`src/rtl/irrigation_zone_scheduler.sv`:
```
// rtl/irrigation_zone_scheduler.sv - round-robin shared-pump scheduler across irrigation zones
// Grants the pump to Dry zones in turn, with valve prime, min/max on-time and cooldown in slow ticks.
module irrigation_zone_scheduler #(
  parameter int NUM_ZONES      = 4,
  parameter int ZW             = 2,
  parameter int CNT_W          = 8,
  parameter int MIN_ON_TICKS   = 4,
  parameter int MAX_ON_TICKS   = 20,
  parameter int COOLDOWN_TICKS = 3
) (
  input  logic                 clk,
  input  logic                 rst_n,
  input  logic                 tick,
  input  logic                 cls_valid,
  input  logic [ZW-1:0]        cls_zone,
  input  logic [1:0]           cls_class,
  output logic                 pump,
  output logic [NUM_ZONES-1:0] valve,
  output logic [ZW-1:0]        active_zone,
  output logic                 busy,
  output logic                 timeout,
  output logic [NUM_ZONES-1:0] req_pending
);

  typedef enum logic [1:0] {IDLE, PRIME, WATER, COOL} state_t;

  localparam logic [CNT_W-1:0]     MIN_C    = CNT_W'(MIN_ON_TICKS);
  localparam logic [CNT_W-1:0]     MAX_C    = CNT_W'(MAX_ON_TICKS);
  localparam logic [CNT_W-1:0]     COOL_C   = CNT_W'(COOLDOWN_TICKS);
  localparam logic [CNT_W-1:0]     CNT_ONE  = CNT_W'(1);
  localparam logic [ZW-1:0]        ZONE_ONE = ZW'(1);
  localparam logic [NUM_ZONES-1:0] VALVE0   = NUM_ZONES'(1);

  state_t                 state_q, state_d;
  logic [NUM_ZONES-1:0]   req_q, req_d;
  logic [ZW-1:0]          rr_ptr_q, rr_ptr_d;
  logic [ZW-1:0]          active_zone_q, active_zone_d;
  logic [CNT_W-1:0]       on_cnt_q, on_cnt_d;
  logic [CNT_W-1:0]       cool_cnt_q, cool_cnt_d;

  logic                   grant_found;
  logic [ZW-1:0]          grant_zone;
  logic                   max_hit;
  logic                   done_early;

  assign max_hit    = (state_q == WATER) && (on_cnt_q == MAX_C);
  assign done_early = (state_q == WATER) && !req_q[active_zone_q] && (on_cnt_q >= MIN_C);

  // Walk from the highest offset down so the nearest set bit at/after rr_ptr wins.
  always_comb begin
    grant_found = 1'b0;
    grant_zone  = rr_ptr_q;
    for (int i = NUM_ZONES - 1; i >= 0; i--) begin
      if (req_q[rr_ptr_q + ZW'(i)]) begin
        grant_found = 1'b1;
        grant_zone  = rr_ptr_q + ZW'(i);
      end
    end
  end

  // A timeout clear of the active zone overrides a same-cycle Dry report.
  always_comb begin
    req_d = req_q;
    if (cls_valid) begin
      case (cls_class)
        2'b00:   req_d[cls_zone] = 1'b1;
        2'b01,
        2'b10:   req_d[cls_zone] = 1'b0;
        default: req_d = req_q;
      endcase
    end
    if (max_hit) begin
      req_d[active_zone_q] = 1'b0;
    end
  end

  always_comb begin
    state_d       = state_q;
    rr_ptr_d      = rr_ptr_q;
    active_zone_d = active_zone_q;
    on_cnt_d      = on_cnt_q;
    cool_cnt_d    = cool_cnt_q;
    case (state_q)
      IDLE: begin
        if (grant_found) begin
          active_zone_d = grant_zone;
          state_d       = PRIME;
        end
      end
      PRIME: begin
        on_cnt_d = '0;
        state_d  = WATER;
      end
      WATER: begin
        if (max_hit || done_early) begin
          cool_cnt_d = '0;
          state_d    = COOL;
        end else if (tick) begin
          on_cnt_d = on_cnt_q + CNT_ONE;
        end
      end
      COOL: begin
        if (cool_cnt_q == COOL_C) begin
          rr_ptr_d = active_zone_q + ZONE_ONE;
          state_d  = IDLE;
        end else if (tick) begin
          cool_cnt_d = cool_cnt_q + CNT_ONE;
        end
      end
      default: state_d = IDLE;
    endcase
  end

  always_ff @(posedge clk or negedge rst_n) begin
    if (!rst_n) begin
      state_q       <= IDLE;
      req_q         <= '0;
      rr_ptr_q      <= '0;
      active_zone_q <= '0;
      on_cnt_q      <= '0;
      cool_cnt_q    <= '0;
    end else begin
      state_q       <= state_d;
      req_q         <= req_d;
      rr_ptr_q      <= rr_ptr_d;
      active_zone_q <= active_zone_d;
      on_cnt_q      <= on_cnt_d;
      cool_cnt_q    <= cool_cnt_d;
    end
  end

  // Outputs decode straight from registered state so reset drops them immediately.
  assign pump        = (state_q == WATER);
  assign valve       = ((state_q == PRIME) || (state_q == WATER)) ? (VALVE0 << active_zone_q) : '0;
  assign active_zone = active_zone_q;
  assign busy        = (state_q != IDLE);
  assign timeout     = max_hit;
  assign req_pending = req_q;

endmodule

```
`config.mk`:
```
export PLATFORM = asap7
export DESIGN_NAME = irrigation_zone_scheduler
export DESIGN_NICKNAME = d
export VERILOG_FILES = /design/src/rtl/irrigation_zone_scheduler.sv
export SDC_FILE = /design/constraint.sdc
export NUM_CORES = 1
export LEC_CHECK = 0
export ABC_AREA = 1
export BUFFER_PORTS_ARGS = -buffer_cell BUFx2_ASAP7_75t_R
export CAP_MARGIN = 10
export CORE_ASPECT_RATIO = 1.4
export CORE_MARGIN = 1
export CORE_UTILIZATION = 55
export CORNER = WC
export DETAILED_ROUTE_END_ITERATION = 7
export HOLD_SLACK_MARGIN = 2.0
export PLACE_DENSITY_LB_ADDON = 0.05
export SYNTH_ARGS = -nofsm -noshare
export SYNTH_HDL_FRONTEND = slang
export SYNTH_SLANG_ARGS = --single-unit
```
`constraint.sdc`:
```
# times in ps, capacitances in fF
create_clock -name clk -period 420 [get_ports clk]
set_input_delay 42 -clock clk [delete_from_list [all_inputs] [get_ports clk]]
set_output_delay 42 -clock clk [all_outputs]
set_load 10 [all_outputs]
```
Yosys cells after proc, flatten, opt, wreduce, memory -nomap -nowiden

Index checks and enable logic that the tools add are counted.
W data, S select, Z words.

Add/sub/neg operators: 6
Order comparisons: 9
Equal/unequal tests: 14
Shifts and indexed selects: 1
Mux-type cells: 37
Bitwise operators: 5
Reduce and logical (&&, ||, !) cells: 19

Operators with widths:

| operator              | count |
|---|---|
| $mux W8               | 5 |
| $pmux W8 S2           | 2 |
| $lt A2 B3 Y1 const B  | 6 |
| $add A8 B1 Y8 const B | 2 |
| $mux W2               | 7 |
| $mux W4               | 3 |
| $ne A2 B2 Y1 const B  | 6 |
| $mux W1               | 11 |
| $bmux W1 S2           | 5 |
| $and A4 B4 Y4         | 2 |
| $eq A8 B2 Y1 const B  | 1 |
| $eq A8 B5 Y1 const B  | 1 |
| $ge A8 B3 Y1 const B  | 1 |
| $not A4 Y4            | 2 |
| $pmux W2 S4           | 1 |
| $pmux W4 S2           | 1 |
| $eq A2 B2 Y1 const B  | 3 |
| $reduce_and A3 Y1     | 2 |
| $reduce_bool A2 Y1    | 3 |
| $logic_and A1 B1 Y1   | 5 |
| $add A2 B1 Y2 const B | 2 |
| $add A2 B2 Y2 const B | 2 |
| $demux W1 S2          | 2 |
| $eq A2 B1 Y1 const B  | 2 |
| other kinds (10)      | 14 |

Bits in registers: 26
Input bits: 8
Word-level logic and storage cells: 97

Longest topological paths before layout

Gate-level depths: netlist (run 1).

Word-level depth: 10
Gate-level depth with buffers: 10
Depth with buffers taken out: 9

Worst setup path after synthesis (run 1)

OpenSTA, ideal clock, no wires.

Kind: reg2reg
Start: reg active_zone_q[1], in the netlist active_zone[1]
End: reg cool_cnt_q[6]
Setup time: 34.4 ps
Arrival time: 433.4 ps
Data required time: 385.6 ps
Setup slack: -47.7 ps
Stages on the path, launching flop included: 10
Clock period less this slack: 467.7 ps
Cells stage by stage: DFFASRHQNx1 > INVx2 > NOR2x1 > NAND2x1 > NAND3x1 > OAI21x1 > OAI21x1 > BUFx6f > AND2x4 > NOR2x2

Word-level cells in the longest chain between the ends: 8

Ends and longest elaborated chain:

| item                               | line | RTL |
|---|---|---|
| start: declaration                 | 37   | `logic [ZW-1:0] active_zone_q, active_zone_d;` |
| start signal: assignment           | 126  | `active_zone_q <= active_zone_d;` |
| $bmux W1 S2                        | 47   | `assign done_early = (state_q == WATER) && !req_q[active_zone_q] && (on_cnt_q >= MIN_C);` |
| $mux W1 (not written as such)      | 47   |  |
| $logic_not A1 Y1                   | 47   |  |
| $logic_and A1 B1 Y1 (2 in a row)   | 47   |  |
| $logic_or A1 B1 Y1                 | 95   | `if (max_hit \|\| done_early) begin` |
| $ne A2 B1 Y1 (no source line)      | --   |  |
| $reduce_and A4 Y1 (no source line) | --   |  |
| end signal: assignment             | 128  | `cool_cnt_q <= cool_cnt_d;` |
| end: declaration                   | 39   | `logic [CNT_W-1:0] cool_cnt_q, cool_cnt_d;` |

Every way passes these cells. The select of a mux whose other input is x is not followed.
A chain may end at the register's enable or synchronous reset.

Final worst setup path (run 1)

Start: reg state_q[0]
End: reg cool_cnt_q[1]

Word-level cells in the longest chain between the ends: 6

Ends and longest elaborated chain:

| item                               | line       | RTL |
|---|---|---|
| start: declaration                 | 34         | `state_t state_q, state_d;` |
| start signal: assignment           | 123        | `state_q <= state_d;` |
| $eq A2 B2 Y1                       | 46, 47, 83 |  |
| $logic_and A1 B1 Y1 (2 in a row)   | 47         |  |
| $logic_or A1 B1 Y1                 | 95         |  |
| $ne A2 B1 Y1 (no source line)      | --         |  |
| $reduce_and A4 Y1 (no source line) | --         |  |

Several ways; a longest one is shown, not always the timed one.

==> impl_metrics.csv, run 1 <==
group,metric,value,unit
finish,final_common_cell,"BUFx2",
floorplan,rows,33,
worst_setup_path,startpoint,"state_q[0]$_DFFE_PN0P_",
timing,fin_crit_sh,101,%
route,drt-wirelength-per-cell,1.45,um
timing,rsz0062_at_grt,"yes",
floorplan,die_h,11.3,um
synth,synth_fa_ha_area_share,0,%
status,status,"finished with violations",
worst_setup_path,cp.depth,9,
finish,area_growth,26.8,%
finish,nets,379,
timing,hold_viol_final,0,
clock_tree,root_buffer,"BUFx2",
placed_design,dp.cells,410,
route,route.detailed.drc,0,
synth,synth_comb_area_leader,"simple AND/OR/NAND/NOR gates",
synth,synth_seq_cells,26,
finish,layout_common_cells,"BUFx2 (52), NAND2x1 (40), NOR2x1 (35), INVx1 (32), OAI21x1 (32)",
pwr,leakagePower,481,nW
worst_setup_path,worstPathCellList,"BUFx3, NAND2x2, NOR2x1, NAND3x1, OAI21x1, OAI21x1, BUFx6f, NOR2x1, NOR2x2",
clock_tree,clk_pin_slew,73,ps
timing,finalSetupViolCount,4,
timing,max_freq,2.35,GHz
global_route,grt_first_pass_wirelength,1.05,mm
placed_design,hpwl,486,um
clock_tree,cts.sinks,26,
global_route,grt_pass1_vias,2472,
worst_setup_path,worstPathArrival,480,ps
pwr,peakVddDrop,2730,uV
timing,layout_setup_ws,-4.63,ps
floorplan,die_w,8.61,um
worst_setup_path,rr_worst_depth,9,
timing,period_needed,425,ps
timing,drv_slew,0,
route,ant_nets,0,
status,violations,"setup timing",
route,vias_per_cell,5.83,
route,wl_m4,36,um
synth,synth-compound-area-share,20.6,%
synth,synth_warnings,1,
flow_run,max_cap_viol_count,0,
timing,worstMarginPinSlew,179,ps
synth,seq_area_frac_synth,29.3,%
pwr,power.density,11300,nW/um2
route,first_pass_iters,3,
synth,syn_inst,279,
route,wl,634,um
clock_tree,cts.path.max_buffers,2,
global_route,gr-usage-all-layers,8.27,%
worst_setup_path,cp_top_family,"simple AND/OR/NAND/NOR gates",
floorplan,ios,21,
synth,avgSynthCellArea,0.121,um2
worst_setup_path,cp_slowest_stage_delay,114,ps
clock_tree,htree_levels,1,
placed_design,gp_congestion,0.547,
floorplan,start_util,57.8,%
min_path,hold_path_class,"input pin to async pin",
worst_setup_path,reg2reg_from,"state_q[0]$_DFFE_PN0P_",
worst_setup_path,required,475,ps
synth,synthXorXnorAreaFrac,2.86,%
finish,stdcell_count,436,
worst_setup_path,path_class,"flip-flop to flip-flop",
synth,netlist-cell-type-count,34,
timing,slew-limit-headroom,44.1,%
route,wl_m2,217,um
synth,synth-simple-area-share,38.1,%
worst_setup_path,slowest_stage,"DFFASRHQNx1",
route,wl_m3,362,um
global_route,grt_max_degree,27,
worst_setup_path,crit_path_start_kind,"flip-flop",
timing,timing.hold.ws,2.39,ps
global_route,overflow,0,
route,drt_iter0_markers,15,
worst_setup_path,critPathBufInv,2,
placed_design,portBuffers,20,
clock_tree,clkLatencyLatePin,78,ps
worst_setup_path,crit_path_end_kind,"flip-flop",
floorplan,core,58.2,um2
synth,syn-cell-area,33.6,um2
floorplan,die_area,96.8,um2
route,vias,2544,
timing,fin_skew,8.43,ps
clock_tree,tritoncts,"done",
finish,drive_gt1_share,35.4,%
worst_setup_path,worst-path-max-fanout,7,
clock_tree,cts_made_buffers,3,
finish,antenna_cells_inserted,0,
[worst register-to-register path, stage delays in order (launching register included)]
cell         delay (ps)
DFFASRHQNx1         114
BUFx3                41
NAND2x2              31
NOR2x1               31
NAND3x1              32
OAI21x1              34
OAI21x1              34
BUFx6f               42
NOR2x1               26
NOR2x2               18
[flip-flops by register name, indices dropped and copies added, names as in the netlist]
name,cells
cool_cnt_q,8
on_cnt_q,8
active_zone,2
state_q,2
req_pending,4
rr_ptr_q,2
[logic make-up after synthesis]
| logic type | after synthesis |
|---|---|
| DFF | 26 |
| other | 1 |
| buffers and inverters | 51 |
| and+or+nand+nor | 134 |
| AOI/OAI and AO/OA | 61 |
| xor gates and xnor gates | 6 |
[path summary, 6_finish.rpt]
check | slack (ps) | end
min reg2reg | 87 | cool_cnt_q[7]$_DFFE_PN0P_
min in group clk | 11 | req_pending[0]$_DFF_PN0_
max reg2reg | -5 | cool_cnt_q[1]$_DFFE_PN0P_
min | 2 | on_cnt_q[4]$_DFFE_PN0P_
max in group asynchronous | 369 | on_cnt_q[7]$_DFFE_PN0P_
max | -5 | cool_cnt_q[1]$_DFFE_PN0P_
[cells in the mapped netlist]
master       number  area share, %
BUFx2             1           0.22
TIEHIx1           1           0.13
AND3x1           11            2.9
OAI21x1          32             11
XNOR2x2           1           0.48
DFFASRHQNx1      26             29
OR3x1             5            1.3
NAND2x1          40             10
AOI221x1          1           0.61
OR4x1             1           0.30
NAND3x1           3            1.4
NOR2x1           42             11
INVx3             2           0.43
AND5x1            1           0.35
BUFx12f           1           0.78
AND2x2           16            4.2
NOR2x2            7            3.0
AOI22x1           1           0.43
OA21x2            4            1.2
AND4x1            1           0.30
AND2x4            2           0.87
INVx4             1           0.26
AO21x1           10            2.6
BUFx4f            2           0.69
INVx1            39            5.1
BUFx6f            2           0.87
OAI22x1           1           0.43
OR2x4             1           0.35
AOI21x1          12            4.2
NOR3x1            2           0.95
INVx2             1           0.17
NAND2x2           2           0.87
BUFx3             2           0.52
XOR2x2            5            2.4
[layout make-up]
cell class	count	area, um2
flip-flops and latches	26	9.86
well taps	66	1.92
multi-input cells	201	21.3
clock buffers	3	0.219
clock inverters	1	0.0729
inverters	43	2.14
tie cells	26	1.14
fillers	356	15.6
repair buffers	70	5.99
[through the flow]
| stage | power (W) | instance area (um2) | utilization, % | TNS, ps | worst slack [ps] |
|---|---|---|---|---|---|
| floorplan | 0.000371 | 35.3 | - | -198 | -30.6 |
| global placement | 0.000409 | 39.7 | 68.2 | 0 | 4.43 |
| detailed placement | 0.000411 | 39.7 | 68.2 | 0 | 0.461 |
| CTS | 0.000466 | 41.9 | 72.0 | -29.8 | -7.31 |
| global route | 0.000500 | 42.6 | 73.2 | -164 | -23.4 |
| finish | 0.000482 | 42.6 | 73.2 | -16.2 | -4.63 |
[routing by layer]
metal | global-route usage (%) | up-vias | share of wire, %
M6 | 0 | 0 | 0
M5 | 2.15 | 0 | 2.7
M4 | 1.46 | 16 | 5.7
M2 | 15.3 | 1393 | 34
M7 | 0 | - | 0
M1 | - | 1033 | -
M3 | 20.6 | 102 | 57
[repair_timing]
item                                    CTS  global route
hold buffers                              1             0
resized for setup                        24            14
endpoints found under the setup margin   14            27
pin swaps                                 3             3
cloned                                    1             0
hold endpoints to repair                 26             0
setup buffers                            15             6
[where the power goes]
part	switching [W]	leakage, nW	internal (W)
Sequential	0.0000154	54.4	0.0000701
Clock	0.0000186	3.89	0.00000672
Combinational	0.000217	423	0.000154
Total	0.000251	481	0.000230
Note: power is estimated with default switching activity, not from simulation.
==> inputs of run 2 (changes only) <==
Settings changed: ABC_AREA 1 to 0, CORE_UTILIZATION 55 to 53.
==> impl_metrics.csv, run 2 <==
group,metric,value,unit
status,status,"completed",
synth,syn_inst,205,
worst_setup_path,worstPathArrival,373,ps
synth,netlist-cell-type-count,34,
synth,async_reset_ff_share,100,%
global_route,grt_pass1_vias,1965,
worst_setup_path,cp_slowest_stage_delay,106,ps
floorplan,die_area,84.3,um2
timing,worstMarginPinSlew,170,ps
clock_tree,root_buffer,"BUFx2",
placed_design,pre_cts_slack,9.19,ps
synth,synth_warnings,1,
finish,antenna_cells_inserted,0,
clock_tree,clk_pin_slew,64,ps
finish,layout_common_cells,"BUFx2 (43), DFFASRHQNx1 (26), TIEHIx1 (26), INVx1 (24), NAND2x1 (13)",
synth,synthDominantCellAreaShare,36.3,%
synth,yosys.area.top_type,"DFFASRHQNx1",
flow_run,max_cap_viol_count,0,
timing,layout_setup_ws,5.41,ps
worst_setup_path,worst-path-max-fanout,3,
placed_design,hpwl,417,um
route,wl,522,um
floorplan,core,50.2,um2
timing,period_needed,415,ps
worst_setup_path,rr_worst_depth,6,
pwr,power,0.000335,W
floorplan,die_w,8.05,um
min_path,hold_path_class,"input pin to async pin",
route,vias_per_cell,6.26,
synth,ys.flop_type,"DFFASRHQNx1",
global_route,grt_max_degree,27,
placed_design,portBuffers,20,
route,first_pass_iters,4,
worst_setup_path,startpoint,"on_cnt_q[3]$_DFFE_PN0P_",
finish,nets,284,
pwr,leakagePower,355,nW
worst_setup_path,required,378,ps
timing,rsz0062_at_grt,"yes",
clock_tree,cts.path.max_buffers,2,
synth,seq_area_frac_synth,36.3,%
pwr,peakVddDrop,2430,uV
synth,syn-cell-area,27.2,um2
finish,fillers,306,
route,drt-wirelength-per-cell,1.55,um
worst_setup_path,reg2reg_from,"on_cnt_q[3]$_DFFE_PN0P_",
clock_tree,clkLatencyLatePin,73,ps
timing,max_freq,2.41,GHz
worst_setup_path,ff2ff_setup_slack,7,ps
route,wl_m4,40,um
route,routed.top_layer,"M5",
worst_setup_path,timing.rr.end,"on_cnt_q[7]$_DFFE_PN0P_",
worst_setup_path,path_common_cell,"AND4x1",
worst_setup_path,cp_top_family,"simple AND/OR/NAND/NOR gates",
placed_design,gp_congestion,0.553,
worst_setup_path,crit_path_start_kind,"flip-flop",
worst_setup_path,worstPathCellList,"AND4x1, AND4x1, NAND2x2, INVx3, BUFx6f",
global_route,grt_first_pass_wirelength,841,um
pwr,power.density,9870,nW/um2
worst_setup_path,endpoint,"timeout",
timing,slew-limit-headroom,46.8,%
finish,utilization,67.6,%
global_route,gr-usage-all-layers,7.66,%
worst_setup_path,critPathBufInv,2,
route,wl_m3,298,um
finish,final_common_cell,"BUFx2",
finish,drive_gt1_share,36.9,%
floorplan,start_util,54.1,%
clock_tree,cts_made_buffers,3,
timing,hold_viol_final,0,
route,drt_iter0_markers,42,
finish,area_growth,24.8,%
synth,synthTopCellsByArea,"DFFASRHQNx1 (36%), AOI21x1 (5.2%), NAND2x1 (4.8%)",
worst_setup_path,slowest_stage,"DFFASRHQNx1",
synth,avgSynthCellArea,0.133,um2
floorplan,ios,21,
clock_tree,cts.sinks,26,
clock_tree,htree_levels,1,
worst_setup_path,path_class,"flip-flop to output pin",
floorplan,rows,31,
route,vias,2102,
timing,fin_skew,7.28,ps
synth,synthTopCellsByCount,"DFFASRHQNx1 (26), INVx1 (24), NAND2x1 (15)",
worst_setup_path,cp.depth,5,
synth,synth_most_common_cell,"DFFASRHQNx1",
timing,drv_slew,0,
timing,finalSetupViolCount,0,
global_route,overflow,0,
worst_setup_path,crit_path_end_kind,"output pin",
synth,synth_seq_cells,26,
floorplan,die_h,10.5,um
route,ant_nets,0,
timing,fin_crit_sh,98.7,%
route,route.detailed.drc,0,
clock_tree,tritoncts,"done",
route,wl_m2,176,um
==> run 2: cell count changes in the layout (fill, tap and decap cells not counted), moves of 6 or more <==
cell / change
OAI21x1: -30
NAND2x1: -27
NOR2x1: -25
NOR2x2: -14
BUFx2: -9
BUFx3: -8
INVx1: -8
OA21x2: +8
OR3x1: +7
AND4x1: +6
==> run 2: cell type report <==
| cell class | count | area (um2) | area share [%] |
|---|---|---|---|
| Multi-Input combinational cell | 139 | 15.1 | 44.6 |
| Sequential cell | 26 | 9.86 | 29.1 |
| Timing Repair Buffer | 52 | 4.43 | 13.1 |
| Tap cell | 62 | 1.81 | 5.33 |
| Inverter | 28 | 1.33 | 3.91 |
| Tie cell | 26 | 1.14 | 3.35 |
| Clock buffer | 3 | 0.219 | 0.645 |
==> run 2: cells by family after synthesis <==
logic type / count (synthesis) / share of synthesized area, %
compound gates: 58 / 27.6
other cells: 1 / 0.161
simple gates: 81 / 27.6
buf+inv: 39 / 8.32
flops: 26 / 36.3
==> run 2: worst min-delay path by stage <==
stage	from	end	cells after the start
floorplan	rst_n	active_zone[0]$_DFFE_PN0P_	0
global placement	rst_n	cool_cnt_q[1]$_DFFE_PN0P_	1
detailed placement	rst_n	cool_cnt_q[1]$_DFFE_PN0P_	1
CTS	rst_n	cool_cnt_q[1]$_DFFE_PN0P_	2
global route	rst_n	cool_cnt_q[0]$_DFFE_PN0P_	2
finish	rst_n	cool_cnt_q[1]$_DFFE_PN0P_	2
==> run 2: repair_timing <==
action | 4_1_cts | 5_1_grt
gates resized for setup | 15 | 6
hold buffers | 1 | 0
gates cloned | 0 | 0
endpoints found under the hold margin | 26 | 0
setup buffers | 4 | 7
pin swaps | 2 | 2
setup endpoints to repair | 6 | 11
==> run 2: metrics by stage <==
step	hold slack, ps	TNS (ps)	std cells	cell area, um2
3_3_place_gp	81.3	0	321	32.1
6_report	7.15	0	336	33.9
2_1_floorplan	13.8	0	230	28.3
4_1_cts	10.5	0	329	33.1
5_1_grt	10.9	-3.92	336	33.9
3_5_place_dp	82.0	0	321	32.1
==> run 2: worst reg2reg max path, stage delays in order, from the launching register on <==
cell         delay (ps)
DFFASRHQNx1         112
BUFx2                43
OR4x1                56
OR2x2                48
OR3x1                57
OR3x1                53
AO32x1               51
==> run 2: report_power, final <==
part            total, W  switching (W)  leakage, nW  internal (W)
sequential     0.0000995      0.0000202         58.0     0.0000792
clock          0.0000218      0.0000160         2.83    0.00000582
combinational   0.000213       0.000120          294     0.0000930
==> run 2: metal layers <==
metal,GRT usage [%],up-vias
M1,-,830
M2,14.0,1166
M3,19.0,95
M4,2.17,11
M5,1.42,0
M6,0,0
M7,0,-
==> inputs of run 3 (changes only) <==
Settings changed: CORE_UTILIZATION 53 to 55.
Clock period 420 ps to 450 ps, I/O delays scaled along.
==> impl_metrics.csv, run 3 (synthesized netlist as in run 2, its figures left out) <==
group,metric,value,unit
worst_setup_path,required,405,ps
worst_setup_path,path_common_cell,"BUFx2",
route,first_pass_iters,2,
timing,timing.hold.ws,9.32,ps
worst_setup_path,ff2ff_setup_slack,32,ps
route,route.detailed.drc,0,
global_route,grt_max_degree,27,
timing,worstMarginPinSlew,175,ps
floorplan,die_h,10.3,um
pwr,leakagePower,314,nW
timing,fin_skew,7.92,ps
clock_tree,cts.sinks,26,
placed_design,portBuffers,20,
global_route,gr-usage-all-layers,8.14,%
worst_setup_path,cp_slowest_stage_delay,124,ps
timing,fin_crit_sh,96.6,%
global_route,grt_pass1_vias,1984,
timing,max_freq,2.30,GHz
clock_tree,root_buffer,"BUFx2",
timing,rsz0062_at_grt,"no",
worst_setup_path,worstPathArrival,390,ps
placed_design,hpwl,417,um
timing,drv_slew,0,
route,drt-wirelength-per-cell,1.61,um
timing,layout_setup_ws,15.1,ps
timing,fin_setup_tns,0,ps
floorplan,die_area,81.9,um2
clock_tree,cts_made_buffers,3,
pwr,peakVddDrop,4260,uV
route,vias_per_cell,6.38,
floorplan,core,47.7,um2
min_path,hold_path_class,"input pin to async pin",
floorplan,start_util,57.0,%
timing,slew-limit-headroom,45.3,%
worst_setup_path,worstPathCellList,"BUFx2, NAND2x2, INVx1, BUFx2",
clock_tree,clk_pin_slew,66,ps
floorplan,rows,30,
route,drt_iter0_markers,15,
timing,finalSetupViolCount,0,
finish,drive_gt1_share,33.1,%
finish,area_growth,19.2,%
pwr,power,0.000302,W
clock_tree,htree_levels,1,
route,vias,2040,
global_route,overflow,0,
timing,period_needed,435,ps
finish,fillers,312,
global_route,grt_first_pass_wirelength,863,um
worst_setup_path,critPathBufInv,3,
pwr,power.density,9320,nW/um2
worst_setup_path,cp_top_family,"buffers and inverters",
finish,layout_common_cells,"BUFx2 (33), DFFASRHQNx1 (26), TIEHIx1 (26), INVx1 (24), NAND2x1 (14)",
route,wl,516,um
clock_tree,clkLatencyLatePin,75,ps
worst_setup_path,rr_worst_depth,5,
route,ant_nets,0,
finish,nets,269,
clock_tree,cts.path.max_buffers,2,
finish,final_common_cell,"BUFx2",
finish,antenna_cells_inserted,0,
worst_setup_path,crit_path_end_kind,"output pin",
clock_tree,tritoncts,"done",
worst_setup_path,timing.rr.end,"cool_cnt_q[3]$_DFFE_PN0P_",
worst_setup_path,worst-path-max-fanout,8,
worst_setup_path,crit_path_start_kind,"flip-flop",
status,status,"completed",
floorplan,ios,21,
placed_design,pre_cts_slack,43.1,ps
worst_setup_path,reg2reg_from,"active_zone[1]$_DFFE_PN0P_",
placed_design,gp_congestion,0.543,
timing,hold_viol_final,0,
worst_setup_path,slowest_stage,"DFFASRHQNx1",
worst_setup_path,path_class,"flip-flop to output pin",
floorplan,die_w,7.94,um
flow_run,max_cap_viol_count,0,
==> run 3: layer usage <==
layer	vias up	track usage, %	wire [um]
M1	801	-	-
M2	1135	16.7	174
M3	92	18.4	295
M4	12	1.91	35
M5	0	1.92	10
M6	0	0	0
M7	-	0	0
==> run 3: what timing repair did <==
item,4_1_cts,5_1_grt
setup endpoints to repair,4,5
setup buffers,1,1
gates resized for setup,6,3
hold buffers,1,0
hold endpoints to repair,26,0
==> run 3: area by class of cell <==
| type | instances | area, um2 | share of cell area (%) |
|---|---|---|---|
| Timing Repair Buffer | 37 | 2.86 | 8.83 |
| Inverter | 28 | 1.31 | 4.05 |
| Clock buffer | 4 | 0.394 | 1.22 |
| Tap cell | 60 | 1.75 | 5.41 |
| Tie cell | 26 | 1.14 | 3.51 |
| Sequential cell | 26 | 9.86 | 30.5 |
| Multi-Input combinational cell | 139 | 15.1 | 46.5 |
==> run 3: stage by stage <==
stage                     instances  utilization, %  area (um2)
after floorplan                 230               -        28.3
after global routing            320            67.9        32.4
final                           320            67.9        32.4
after CTS                       319            67.5        32.2
after detailed placement        313            66.1        31.5
after global placement          313            66.1        31.5
==> run 3: worst max-delay path by stage <==
stage                                          start  depth (start not counted)  slack (ps)                        end
after floorplan              on_cnt_q[5]$_DFFE_PN0P_                          7          27    on_cnt_q[1]$_DFFE_PN0P_
after global placement    active_zone[1]$_DFFE_PN0P_                          5          48  cool_cnt_q[1]$_DFFE_PN0P_
after detailed placement  active_zone[1]$_DFFE_PN0P_                          5          43  cool_cnt_q[3]$_DFFE_PN0P_
after CTS                    on_cnt_q[6]$_DFFE_PN0P_                          5           1                    timeout
after global routing          state_q[0]$_DFFE_PN0P_                          4         0.2                       pump
final                         state_q[0]$_DFFE_PN0P_                          4          15                       pump
==> run 3: report_power, final <==
| part | switching, W | internal (W) | total [W] | leakage, nW |
|---|---|---|---|---|
| clock | 0.0000155 | 0.0000113 | 0.0000267 | 6.13 |
| combinational | 0.000104 | 0.0000738 | 0.000179 | 250 |
| sequential | 0.0000223 | 0.0000740 | 0.0000963 | 58.0 |
==> run 3: worst reg2reg max path, stage by stage, from the launching register on <==
cell and delay [ps]:
DFFASRHQNx1 143, INVx2 36, AO211x2 49, AO31x2 48
OAI21x1 56, AO221x1 60
